==> config.mk <==
export PLATFORM = ihp-sg13g2
export DESIGN_NAME = tone_decoder
export DESIGN_NICKNAME = d
export VERILOG_FILES = /design/src/rtl/tone_decoder.sv
export SDC_FILE = /design/constraint.sdc
export NUM_CORES = 1
export LEC_CHECK = 0
export BUFFER_PORTS_ARGS = -buffer_cell sg13g2_buf_4
export CORE_ASPECT_RATIO = 1.2
export CORE_MARGIN = 35
export CORE_UTILIZATION = 40
export DETAILED_ROUTE_END_ITERATION = 8
export PLACE_DENSITY_LB_ADDON = 0.1
export SLEW_MARGIN = 15
export SYNTH_ARGS = -nofsm -noshare
export SYNTH_HDL_FRONTEND = slang
export SYNTH_SLANG_ARGS = --single-unit
export TNS_END_PERCENT = 30
==> constraint.sdc <==
create_clock -name clk -period 1.3 [get_ports clk]
set_input_delay 0.26 -clock clk [delete_from_list [all_inputs] [get_ports clk]]
set_output_delay 0.26 -clock clk [all_outputs]
set_load 0.01 [all_outputs]
==> src/rtl/tone_decoder.sv <==
// Square-wave period decoder: measures the tone_in period and classifies it as one
// of eight theme notes, an unrecognised tone (15) or silence (0).
module tone_decoder #(
    parameter int unsigned TOL            = 4096,
    parameter int unsigned MIN_PERIOD     = 50000,
    parameter int unsigned SILENCE_CYCLES = 1000000,
    parameter int unsigned STABLE_COUNT   = 2,
    // Divides the nominal period table by 2**PSHIFT; 0 keeps the 100 MHz table.
    parameter int unsigned PSHIFT         = 0
) (
    input  logic        clk,
    input  logic        rst_n,
    input  logic        tone_in,
    output logic [3:0]  note_code,
    output logic        note_valid,
    output logic [19:0] period,
    output logic        tone_active
);

    localparam logic [1:0] SILENT  = 2'd0;
    localparam logic [1:0] ARMED   = 2'd1;
    localparam logic [1:0] MEASURE = 2'd2;

    localparam logic [19:0]        MIN_P  = 20'(MIN_PERIOD);
    localparam logic [19:0]        SIL_P  = 20'(SILENCE_CYCLES);
    localparam logic signed [20:0] TOL_S  = 21'(TOL);
    localparam logic [3:0]         STAB_P = 4'(STABLE_COUNT);

    function automatic logic [19:0] nominal(input logic [2:0] idx);
        case (idx)
            3'd0:    nominal = 20'(572704 >> PSHIFT);
            3'd1:    nominal = 20'(510204 >> PSHIFT);
            3'd2:    nominal = 20'(454546 >> PSHIFT);
            3'd3:    nominal = 20'(404956 >> PSHIFT);
            3'd4:    nominal = 20'(382220 >> PSHIFT);
            3'd5:    nominal = 20'(340518 >> PSHIFT);
            3'd6:    nominal = 20'(303370 >> PSHIFT);
            default: nominal = 20'(255102 >> PSHIFT);
        endcase
    endfunction

    // Scanning from the top down lets the lowest-numbered matching note win.
    function automatic logic [3:0] classify(input logic [19:0] p);
        logic signed [20:0] diff;
        logic [3:0]         code;
        code = 4'd15;
        for (int i = 7; i >= 0; i--) begin
            diff = $signed({1'b0, p}) - $signed({1'b0, nominal(3'(i))});
            if (diff <= TOL_S && diff >= -TOL_S)
                code = 4'(i + 1);
        end
        return code;
    endfunction

    function automatic logic [3:0] sat_inc(input logic [3:0] v);
        return (v == 4'd15) ? v : v + 4'd1;
    endfunction

    logic        sync_p0, sync_p1, sync_p2;
    logic        edge_p3;
    logic [19:0] cnt;
    logic [1:0]  state;
    logic [3:0]  cls_p4;
    logic        vld_p4;
    logic [3:0]  cand, stab_cnt;
    logic [3:0]  next_cand, next_stab;
    logic        accept, silence;

    assign accept      = edge_p3 && (cnt >= MIN_P);
    assign silence     = !accept && (state != SILENT) && (cnt >= SIL_P);
    assign tone_active = (state != SILENT);

    always_comb begin
        next_cand = cand;
        next_stab = stab_cnt;
        if (vld_p4) begin
            if (cls_p4 != cand) begin
                next_cand = cls_p4;
                next_stab = 4'd1;
            end else begin
                next_stab = sat_inc(stab_cnt);
            end
        end
    end

    always_ff @(posedge clk) begin
        if (!rst_n) begin
            sync_p0    <= 1'b0;
            sync_p1    <= 1'b0;
            sync_p2    <= 1'b0;
            edge_p3    <= 1'b0;
            cnt        <= 20'd0;
            state      <= SILENT;
            cls_p4     <= 4'd0;
            vld_p4     <= 1'b0;
            cand       <= 4'd0;
            stab_cnt   <= 4'd0;
            note_code  <= 4'd0;
            note_valid <= 1'b0;
            period     <= 20'd0;
        end else begin
            // p0..p2: synchroniser and delayed copy, p3: registered rising edge
            sync_p0 <= tone_in;
            sync_p1 <= sync_p0;
            sync_p2 <= sync_p1;
            edge_p3 <= sync_p1 & ~sync_p2;

            // p4: period capture and classification
            vld_p4 <= 1'b0;
            if (accept) begin
                cnt <= 20'd1;
                if (state == SILENT) begin
                    state <= ARMED;
                end else begin
                    state  <= MEASURE;
                    period <= cnt;
                    cls_p4 <= classify(cnt);
                    vld_p4 <= 1'b1;
                end
            end else begin
                if (cnt < SIL_P)
                    cnt <= cnt + 20'd1;
                if (silence)
                    state <= SILENT;
            end

            // p5: stability filter and output register
            note_valid <= 1'b0;
            if (silence) begin
                cand       <= 4'd0;
                stab_cnt   <= 4'd0;
                note_code  <= 4'd0;
                note_valid <= (note_code != 4'd0);
            end else begin
                cand     <= next_cand;
                stab_cnt <= next_stab;
                if (vld_p4 && next_stab >= STAB_P && next_cand != note_code) begin
                    note_code  <= next_cand;
                    note_valid <= 1'b1;
                end
            end
        end
    end

endmodule

### Word level (Yosys, flattened, before mapping)

Cells that the tools add are included.

| word-level totals | value |
|---|---|
| bits in registers | 64 |
| output and inout bits | 26 |
| word-level logic and storage cells | 95 |
| bits of input ports | 3 |

| cells by class | value |
|---|---|
| $add $sub $neg | 10 |
| reductions and logical operators | 23 |
| mux-type cells | 21 |
| bitwise gates (word level) | 4 |
| eq/ne operators | 3 |
| order comparisons | 20 |

Operators by type and width:

| operator | count |
|---|---|
| 21-bit by 13-bit >= comparator with 1-bit output (second input constant) | 8 |
| 21-bit by 14-bit <= comparator with 1-bit output (second input constant) | 8 |
| 20-bit by 19-bit subtractor with 21-bit output (second input constant) | 6 |
| 4-bit two-way mux | 12 |
| 20-bit by 18-bit subtractor with 21-bit output (second input constant) | 1 |
| 20-bit by 20-bit subtractor with 21-bit output (second input constant) | 1 |
| 20-bit by 1-bit adder with 20-bit output (second input constant) | 1 |
| 20-bit by 16-bit >= comparator with 1-bit output (second input constant) | 1 |
| 20-bit >= comparator (second input constant) | 1 |
| 20-bit < comparator (second input constant) | 1 |
| 1-bit logical AND | 13 |
| 4-bit inequality test | 2 |
| 2-bit two-way mux | 3 |
| 2-bit nonzero test | 3 |
| 1-bit two-way mux | 5 |
| 4-bit by 1-bit adder with 4-bit output (second input constant) | 1 |
| 4-bit == test (second input constant) | 1 |
| 4-bit by 2-bit >= comparator with 1-bit output (second input constant) | 1 |
| 2-bit AND reduction | 2 |
| 4-bit nonzero test | 1 |
| 2-bit OR reduction | 2 |
| 3-bit two-way mux | 1 |
| 1-bit inverter | 3 |
| 2-bit zero test | 1 |
| other kinds (2) | 2 |

### Logic depth before layout (Yosys ltp)

Gate-level depths: netlist (run 1).

| logic depth | value |
|---|---|
| depth in word-level cells | 11 |
| gate-level depth with buffers | 11 |
| gate-level depth less buffers | 8 |

### Worst setup path before layout (run 1)

No wires, ideal clock.

| path | value |
|---|---|
| path kind | reg-to-reg |
| from | register cnt[4] |
| to | register cls_p4[3] |
| path slack | -0.035 ns |
| buffers on the path | 1 |
| arrival time | 1.207 ns |
| cell stages (with the launch flop) | 10 |
| cell sequence | dfrbpq_1 -> buf_16 -> nand3_1 -> a21o_1 -> a221oi_1 -> nor4_1 -> a21o_1 -> a221oi_1 -> nand2_1 -> o21ai_1 |

| on the way | value |
|---|---|
| longest elaborated chain between the ends | 10 |
| elaborated cells between the ends (all ways) | 38 |
| classes of those cells | 7 x add/sub; 15 x order compare; 7 x mux; 9 x reduce/logical |

Ends and longest elaborated chain:

| item | RTL line | source |
|---|---|---|
| start: declaration | 61 | `logic [19:0] cnt;` |
| start signal: assignment | 122 | `cnt <= cnt + 20'd1;` |
| 20-bit by 19-bit subtractor with 21-bit output | 48 | `diff = $signed({1'b0, p}) - $signed({1'b0, nominal(3'(i))});` |
| 21-bit by 14-bit <= comparator with 1-bit output / 21-bit by 13-bit >= comparator with 1-bit output (equally long branches) | 49 | `if (diff <= TOL_S && diff >= -TOL_S)` |
| 1-bit logical AND | 49 |  |
| 4-bit two-way mux (7 in series) | 49 |  |
| end signal: assignment | 117 | `cls_p4 <= classify(cnt);` |
| end: declaration | 63 | `logic [3:0] cls_p4;` |

Several ways; a longest one is shown, not always the timed one.
A chain may end at the register's enable or synchronous reset.

### Worst setup path after layout (run 1)

| path | value |
|---|---|
| from | register cnt[7] |
| to | register cls_p4[3] |

The elaborated chain is that of the path after synthesis.

==> results of run 1 <==
-- worst max path at each step --
stage | startpoint | to | slack (ns) | depth (start not counted)
after detailed placement | cnt[10]$_SDFFE_PP0N_ | cls_p4[2]$_SDFFE_PN0P_ | -0.22 | 8
final | cnt[7]$_SDFFE_PP0N_ | cls_p4[3]$_SDFFE_PN0P_ | -0.17 | 10
after global routing | cnt[7]$_SDFFE_PP0N_ | cls_p4[3]$_SDFFE_PN0P_ | -0.26 | 10
after CTS | cnt[7]$_SDFFE_PP0N_ | cls_p4[3]$_SDFFE_PN0P_ | -0.10 | 10
after floorplan | cnt[4]$_SDFFE_PP0N_ | cls_p4[3]$_SDFFE_PN0P_ | -0.006 | 9
after global placement | cnt[10]$_SDFFE_PP0N_ | cls_p4[1]$_SDFFE_PN0P_ | -0.23 | 7
-- cell usage after synthesis, types with 4 or more instances --
cell type   n  area, um2
nor4_2      5        109
xor2_1      7        102
nand4_1     9       98.0
a21o_1      4       50.8
buf_8       8        189
nand3_1    21        191
inv_1      39        212
nand2_1    42        305
and2_1      9       81.6
buf_4      17        247
buf_1       7       50.8
o21ai_1    26        236
mux2_1     11        200
nand2b_1    6       54.4
nor2b_1    13        118
a22oi_1    24        260
nor2_1     45        327
dfrbpq_1   64       3140
xnor2_1    21        305
nor4_1     13        142
nor3_1     15        136
a21oi_1    17        154
buf_2       9       81.6
a221oi_1   10        145
or2_1       7       63.5
-- cell families (layout without fill, tap and decap cells) --
group / count (synthesis) / in the layout / synth area share (%)
buffers and inverters: 87 / 289 / 12.6
flip-flops: 64 / 64 / 41.7
XOR/XNOR: 28 / 28 / 5.40
other: 1 / 64 / 0.0964
AO/OA/AOI/OAI: 84 / 84 / 11.8
AND/OR/NAND/NOR: 209 / 209 / 25.8
multiplexers: 11 / 11 / 2.65
-- area by class of cell --
cell class | count | area, um2
clock buffer | 32 | 858
fill | 1044 | 7850
inverter | 43 | 247
multi-input combinational | 332 | 3620
sequential | 64 | 3160
tie | 64 | 464
timing repair buffer | 214 | 2210
-- state kept, by name (all words and copies together) (netlist names), 2 cells and up --
| name | cells |
|---|---|
| stab_cnt | 4 |
| period | 20 |
| state | 2 |
| note_code | 4 |
| cand | 4 |
| cls_p4 | 4 |
| cnt | 20 |
-- critical path: cells and delay by family (launching register included) --
kind	cells	cell delay, ns
AND/OR/NAND/NOR	5	0.48
flip-flops	1	0.20
AO/OA/AOI/OAI	3	0.45
buffers and inverters	2	0.21
-- stage by stage --
step	area [um2]	setup TNS (ns)	cells
after floorplan	7990	-0.00613	547
after global placement	9080	-3.89	690
after detailed placement	9080	-4.39	690
after CTS	10300	-2.02	733
after global routing	10500	-7.55	749
final	10500	-2.53	749
-- layer usage --
layer | global-route usage [%] | routed length [um] | vias up
Metal4 | 0.466 | 1180 | 6
Metal1 | - | - | 2153
Metal3 | 7.49 | 6420 | 175
Metal2 | 14.8 | 9880 | 1838
Metal5 | 0 | 12 | -
-- power by group --
group	switching [uW]	total [uW]	internal, uW
registers	9.57	2690	2680
clock network	778	2750	1970
logic	87.1	157	69.9
-- timing repair --
| item | in CTS | in global routing |
|---|---|---|
| hold buffers | 0 | 0 |
| setup buffers | 12 | 17 |
| gates resized for setup | 54 | 23 |
| pin swaps | 41 | 46 |
| endpoints found under the setup margin | 53 | 58 |
==> reports/results.tsv, run 1 <==
metric	value	unit
clock tree sinks	64	
# Taps	0	
worst hold path class	input pin to flop	
CTS Root Buffer Type	buf_8	
Routed Antenna Nets	0	
number of antenna violations at the first check in global routing	0	
worst skew pair latency	0.30	ns
Max VDD drop	0.00928	V
post-synthesis register bit count	64	
max-fanout violation count	1	
DR iter-0 viols	224	
failing checks	fanout limit, setup timing	
GPL Wtd Cong	0.495	
critical path class	flop to flop	
synthesized area per cell	15.5	um2
Top Ports	29	
Post-Syn Area	7530	um2
DRT Pass-1 Iters	5	
worst r2r path cells	10	
vias in the first global route	4148	
Remaining DRCs	0	
first-pass GRT wire length	26900	um
detailed-route wire length	17500	um
TritonCTS clock tree	built	
dpl ws	-0.224	ns
antenna cell count	0	
reg-to-reg slack, setup	-0.17	ns
hold path endpoint	sync_p0$_SDFF_PN0_	
Setup crit start kind	flop	
max cap viols	0	
GR Util All Layers	5.46	%
CTS Buffer Depth	2	
Final Hold Vio Count	0	
count of final setup violators	54	
CTS Buf Count	17	
largest net degree at the start of global routing	17	
yosys synthesis warning count	1	
routed length per instance	23.3	um
post-synth cell types	42	
clk_skew	0.00599	ns
run status	finished with violations	
Final Max Tran Viols	0	
core area	18400	um2
CP cell instances	buf_2 -> nor4_2 -> buf_1 -> nand2_2 -> a221oi_1 -> and2_1 -> nor4_1 -> a221oi_1 -> nand2_1 -> o21ai_1	
CP Max Fanout	5	
vias per cell	5.57	
DIE WIDTH	195	um
commonest non-fill, non-tap cell in the layout	buf_1	
Die Area	43000	um2
H-tree depth	4	
Congestion Overflow GR	0	
Clock transition at path regs	0.03	ns
Power Total	5600	uW
CP arrival	1.64	ns
Worst R2R End	cls_p4[3]$_SDFFE_PN0P_	
crit share post-route	113	%
WHS	0.117	ns
Worst slew margin	89.1	%
layout cell share with drive strength beyond 1	22.3	%
worst-margin pin slew	0.273	ns
Layout Utilization	57.3	%
max frequency	681	MHz
Largest stage delay, worst path	0.20	ns
Main synth FF type	dfrbpq_1	
Worst path slowest cell	dfrbpq_2	
Buffers on Ports	28	
hold path cells	2	
die span in y	220	um
worst endpoint required time	1.47	ns
Starting Density	40.9	%
post-synthesis cell count	484	
Worst Hold Launch	tone_in	
most frequent CP cell	a221oi_1	
via count	4172	
P&R area growth vs syn	40.2	%
CP endpoint kind	flop	
RSZ-0062 raised after global routing	yes	
R2R Path Start	cnt[7]$_SDFFE_PP0N_	
dpl hpwl	13600	um
PnR worst setup slack	-0.169	ns
# rows	39	
Leakage Power	0.557	uW
most frequent cells in the layout	buf_1, tiehi, dfrbpq_1	
Power per Cell Area	530	nW/um2
register area share after synthesis	41.7	%
Min Clock Period, post-route	1.47	ns
Nets	739	
Power figures use the tool's default switching activity.
==> run 2: changes to the inputs <==
ABC_CLOCK_PERIOD_IN_PS = 1300   (was default)
CELL_PAD_IN_SITES_DETAIL_PLACEMENT = 0   (was default)
CELL_PAD_IN_SITES_GLOBAL_PLACEMENT = 1   (was default)
==> reports/results.tsv, run 2 (synthesis gave the netlist of run 1 again) <==
metric	value	unit
run status	finished with violations	
failing checks	fanout limit, setup timing	
Power per Cell Area	531	nW/um2
Layout Utilization	57.2	%
Post-Place Cells	699	
max-fanout violation count	1	
Register Area	3160	um2
internal power	4720	uW
Largest stage delay, worst path	0.20	ns
number of antenna violations at the first check in global routing	0	
Buffers on Ports	28	
layout cell share with drive strength beyond 1	21.5	%
largest registers	cnt (20), period (20)	
Congestion Overflow GR	0	
worst skew pair latency	0.30	ns
routed length per instance	22.8	um
Top Ports	29	
Final Max Tran Viols	0	
count of final setup violators	12	
Worst path slowest cell	dfrbpq_2	
most frequent CP cell	a22oi_1	
Nets	738	
Worst slew margin	91.7	%
Max VDD drop	0.0105	V
# Taps	0	
P&R area growth vs syn	39.8	%
core area	18400	um2
Final Hold Vio Count	0	
CP arrival	1.56	ns
DIE WIDTH	195	um
Reg power frac	48.2	%
Comb pwr share	2.8	%
clk_skew	0.00709	ns
worst hold path class	input pin to flop	
Final Cell Area	10500	um2
Min Clock Period, post-route	1.39	ns
critical path class	flop to flop	
DRT Pass-1 Iters	4	
max frequency	720	MHz
WHS	0.116	ns
via count	4039	
worst-margin pin slew	0.207	ns
TritonCTS clock tree	built	
Fillers	1038	
Remaining DRCs	0	
die span in y	220	um
DR iter-0 viols	211	
Multi-input gate area	3570	um2
Die Area	43000	um2
crit share post-route	107	%
Clk network pwr share	49.1	%
H-tree depth	4	
clock tree sinks	64	
detailed-route wire length	17100	um
CTS Buffer Depth	2	
vias per cell	5.40	
max cap viols	0	
CTS Root Buffer Type	buf_8	
Routed Antenna Nets	0	
PnR worst setup slack	-0.0893	ns
worst endpoint required time	1.47	ns
delay-heaviest family, CP	compound AO/OA/AOI/OAI gates	
Switching Fraction	15.4	%
Starting Density	40.9	%
GPL Wtd Cong	0.494	
antenna cell count	0	
Leakage Power	0.562	uW
CP cell instances	buf_8 -> or3_1 -> a22oi_1 -> buf_2 -> nand3_1 -> nand2_1 -> a22oi_1 -> a21oi_2 -> nand2_2 -> o21ai_1	
Clock transition at path regs	0.03	ns
largest net degree at the start of global routing	17	
CP Buf/Inv Count	2	
CTS Buf Count	17	
commonest non-fill, non-tap cell in the layout	buf_1	
RSZ-0062 raised after global routing	yes	
vias in the first global route	4042	
GR Util All Layers	5.38	%
reg-to-reg slack, setup	-0.09	ns
NetSw	861	uW
most frequent cells in the layout	buf_1, tiehi, dfrbpq_1	
CP Max Fanout	5	
CP endpoint kind	flop	
Non-Filler Instances	748	
placed inst area	9240	um2
dpl hpwl	13700	um
first-pass GRT wire length	26500	um
# rows	39	
Setup crit start kind	flop	
==> run 2: path summary, 6_finish.rpt <==
path,from,to,cells after the start
worst min-delay path,tone_in,sync_p0$_SDFF_PN0_,2
worst min register to register,sync_p2$_SDFF_PN0_,edge_p3$_SDFF_PN0_,1
worst max register to register,cnt[8]$_SDFFE_PP0N_,cls_p4[3]$_SDFFE_PN0P_,10
worst max-delay path,cnt[8]$_SDFFE_PP0N_,cls_p4[3]$_SDFFE_PN0P_,10
==> run 2: cell type report <==
| cell class | instances | share of cell area (%) |
|---|---|---|
| multi-input combinational | 332 | 34.0 |
| sequential | 64 | 30.1 |
| timing repair buffer | 213 | 21.0 |
| clock buffer | 32 | 8.16 |
| tie | 64 | 4.42 |
| inverter | 43 | 2.42 |
==> run 2: per-stage QoR <==
step / power [uW] / TNS, ns / setup WS (ns)
floorplan: 2790 / -0.00613 / -0.00613
global placement: 2850 / -1.74 / -0.115
detailed placement: 2850 / -2.38 / -0.130
CTS: 5640 / -0.611 / -0.0657
global route: 5750 / -4.81 / -0.174
finish: 5580 / -0.522 / -0.0893
==> run 2: what timing repair did <==
| item | in CTS | in global routing |
|---|---|---|
| pin swaps | 43 | 33 |
| setup endpoints to repair | 52 | 58 |
| gates resized for setup | 32 | 24 |
| hold buffers | 0 | 0 |
| setup buffers | 13 | 7 |
==> run 2: layer usage <==
metal / routed length, um / part of all wire (%) / vias up / GRT usage (%)
Metal5: 31 / 0.18 / - / 0
Metal4: 1200 / 7.0 / 3 / 0.284
Metal3: 6180 / 36 / 116 / 7.17
Metal2: 9650 / 57 / 1762 / 15.0
Metal1: - / - / 2158 / -
==> run 2: power by group through the flow <==
stage	Combinational [uW]	Clock, uW	Sequential, uW
after floorplan	88.1	0	2710
after global placement	137	0	2710
after detailed placement	137	0	2710
after CTS	141	2810	2690
after global routing	170	2890	2690
final	155	2740	2690
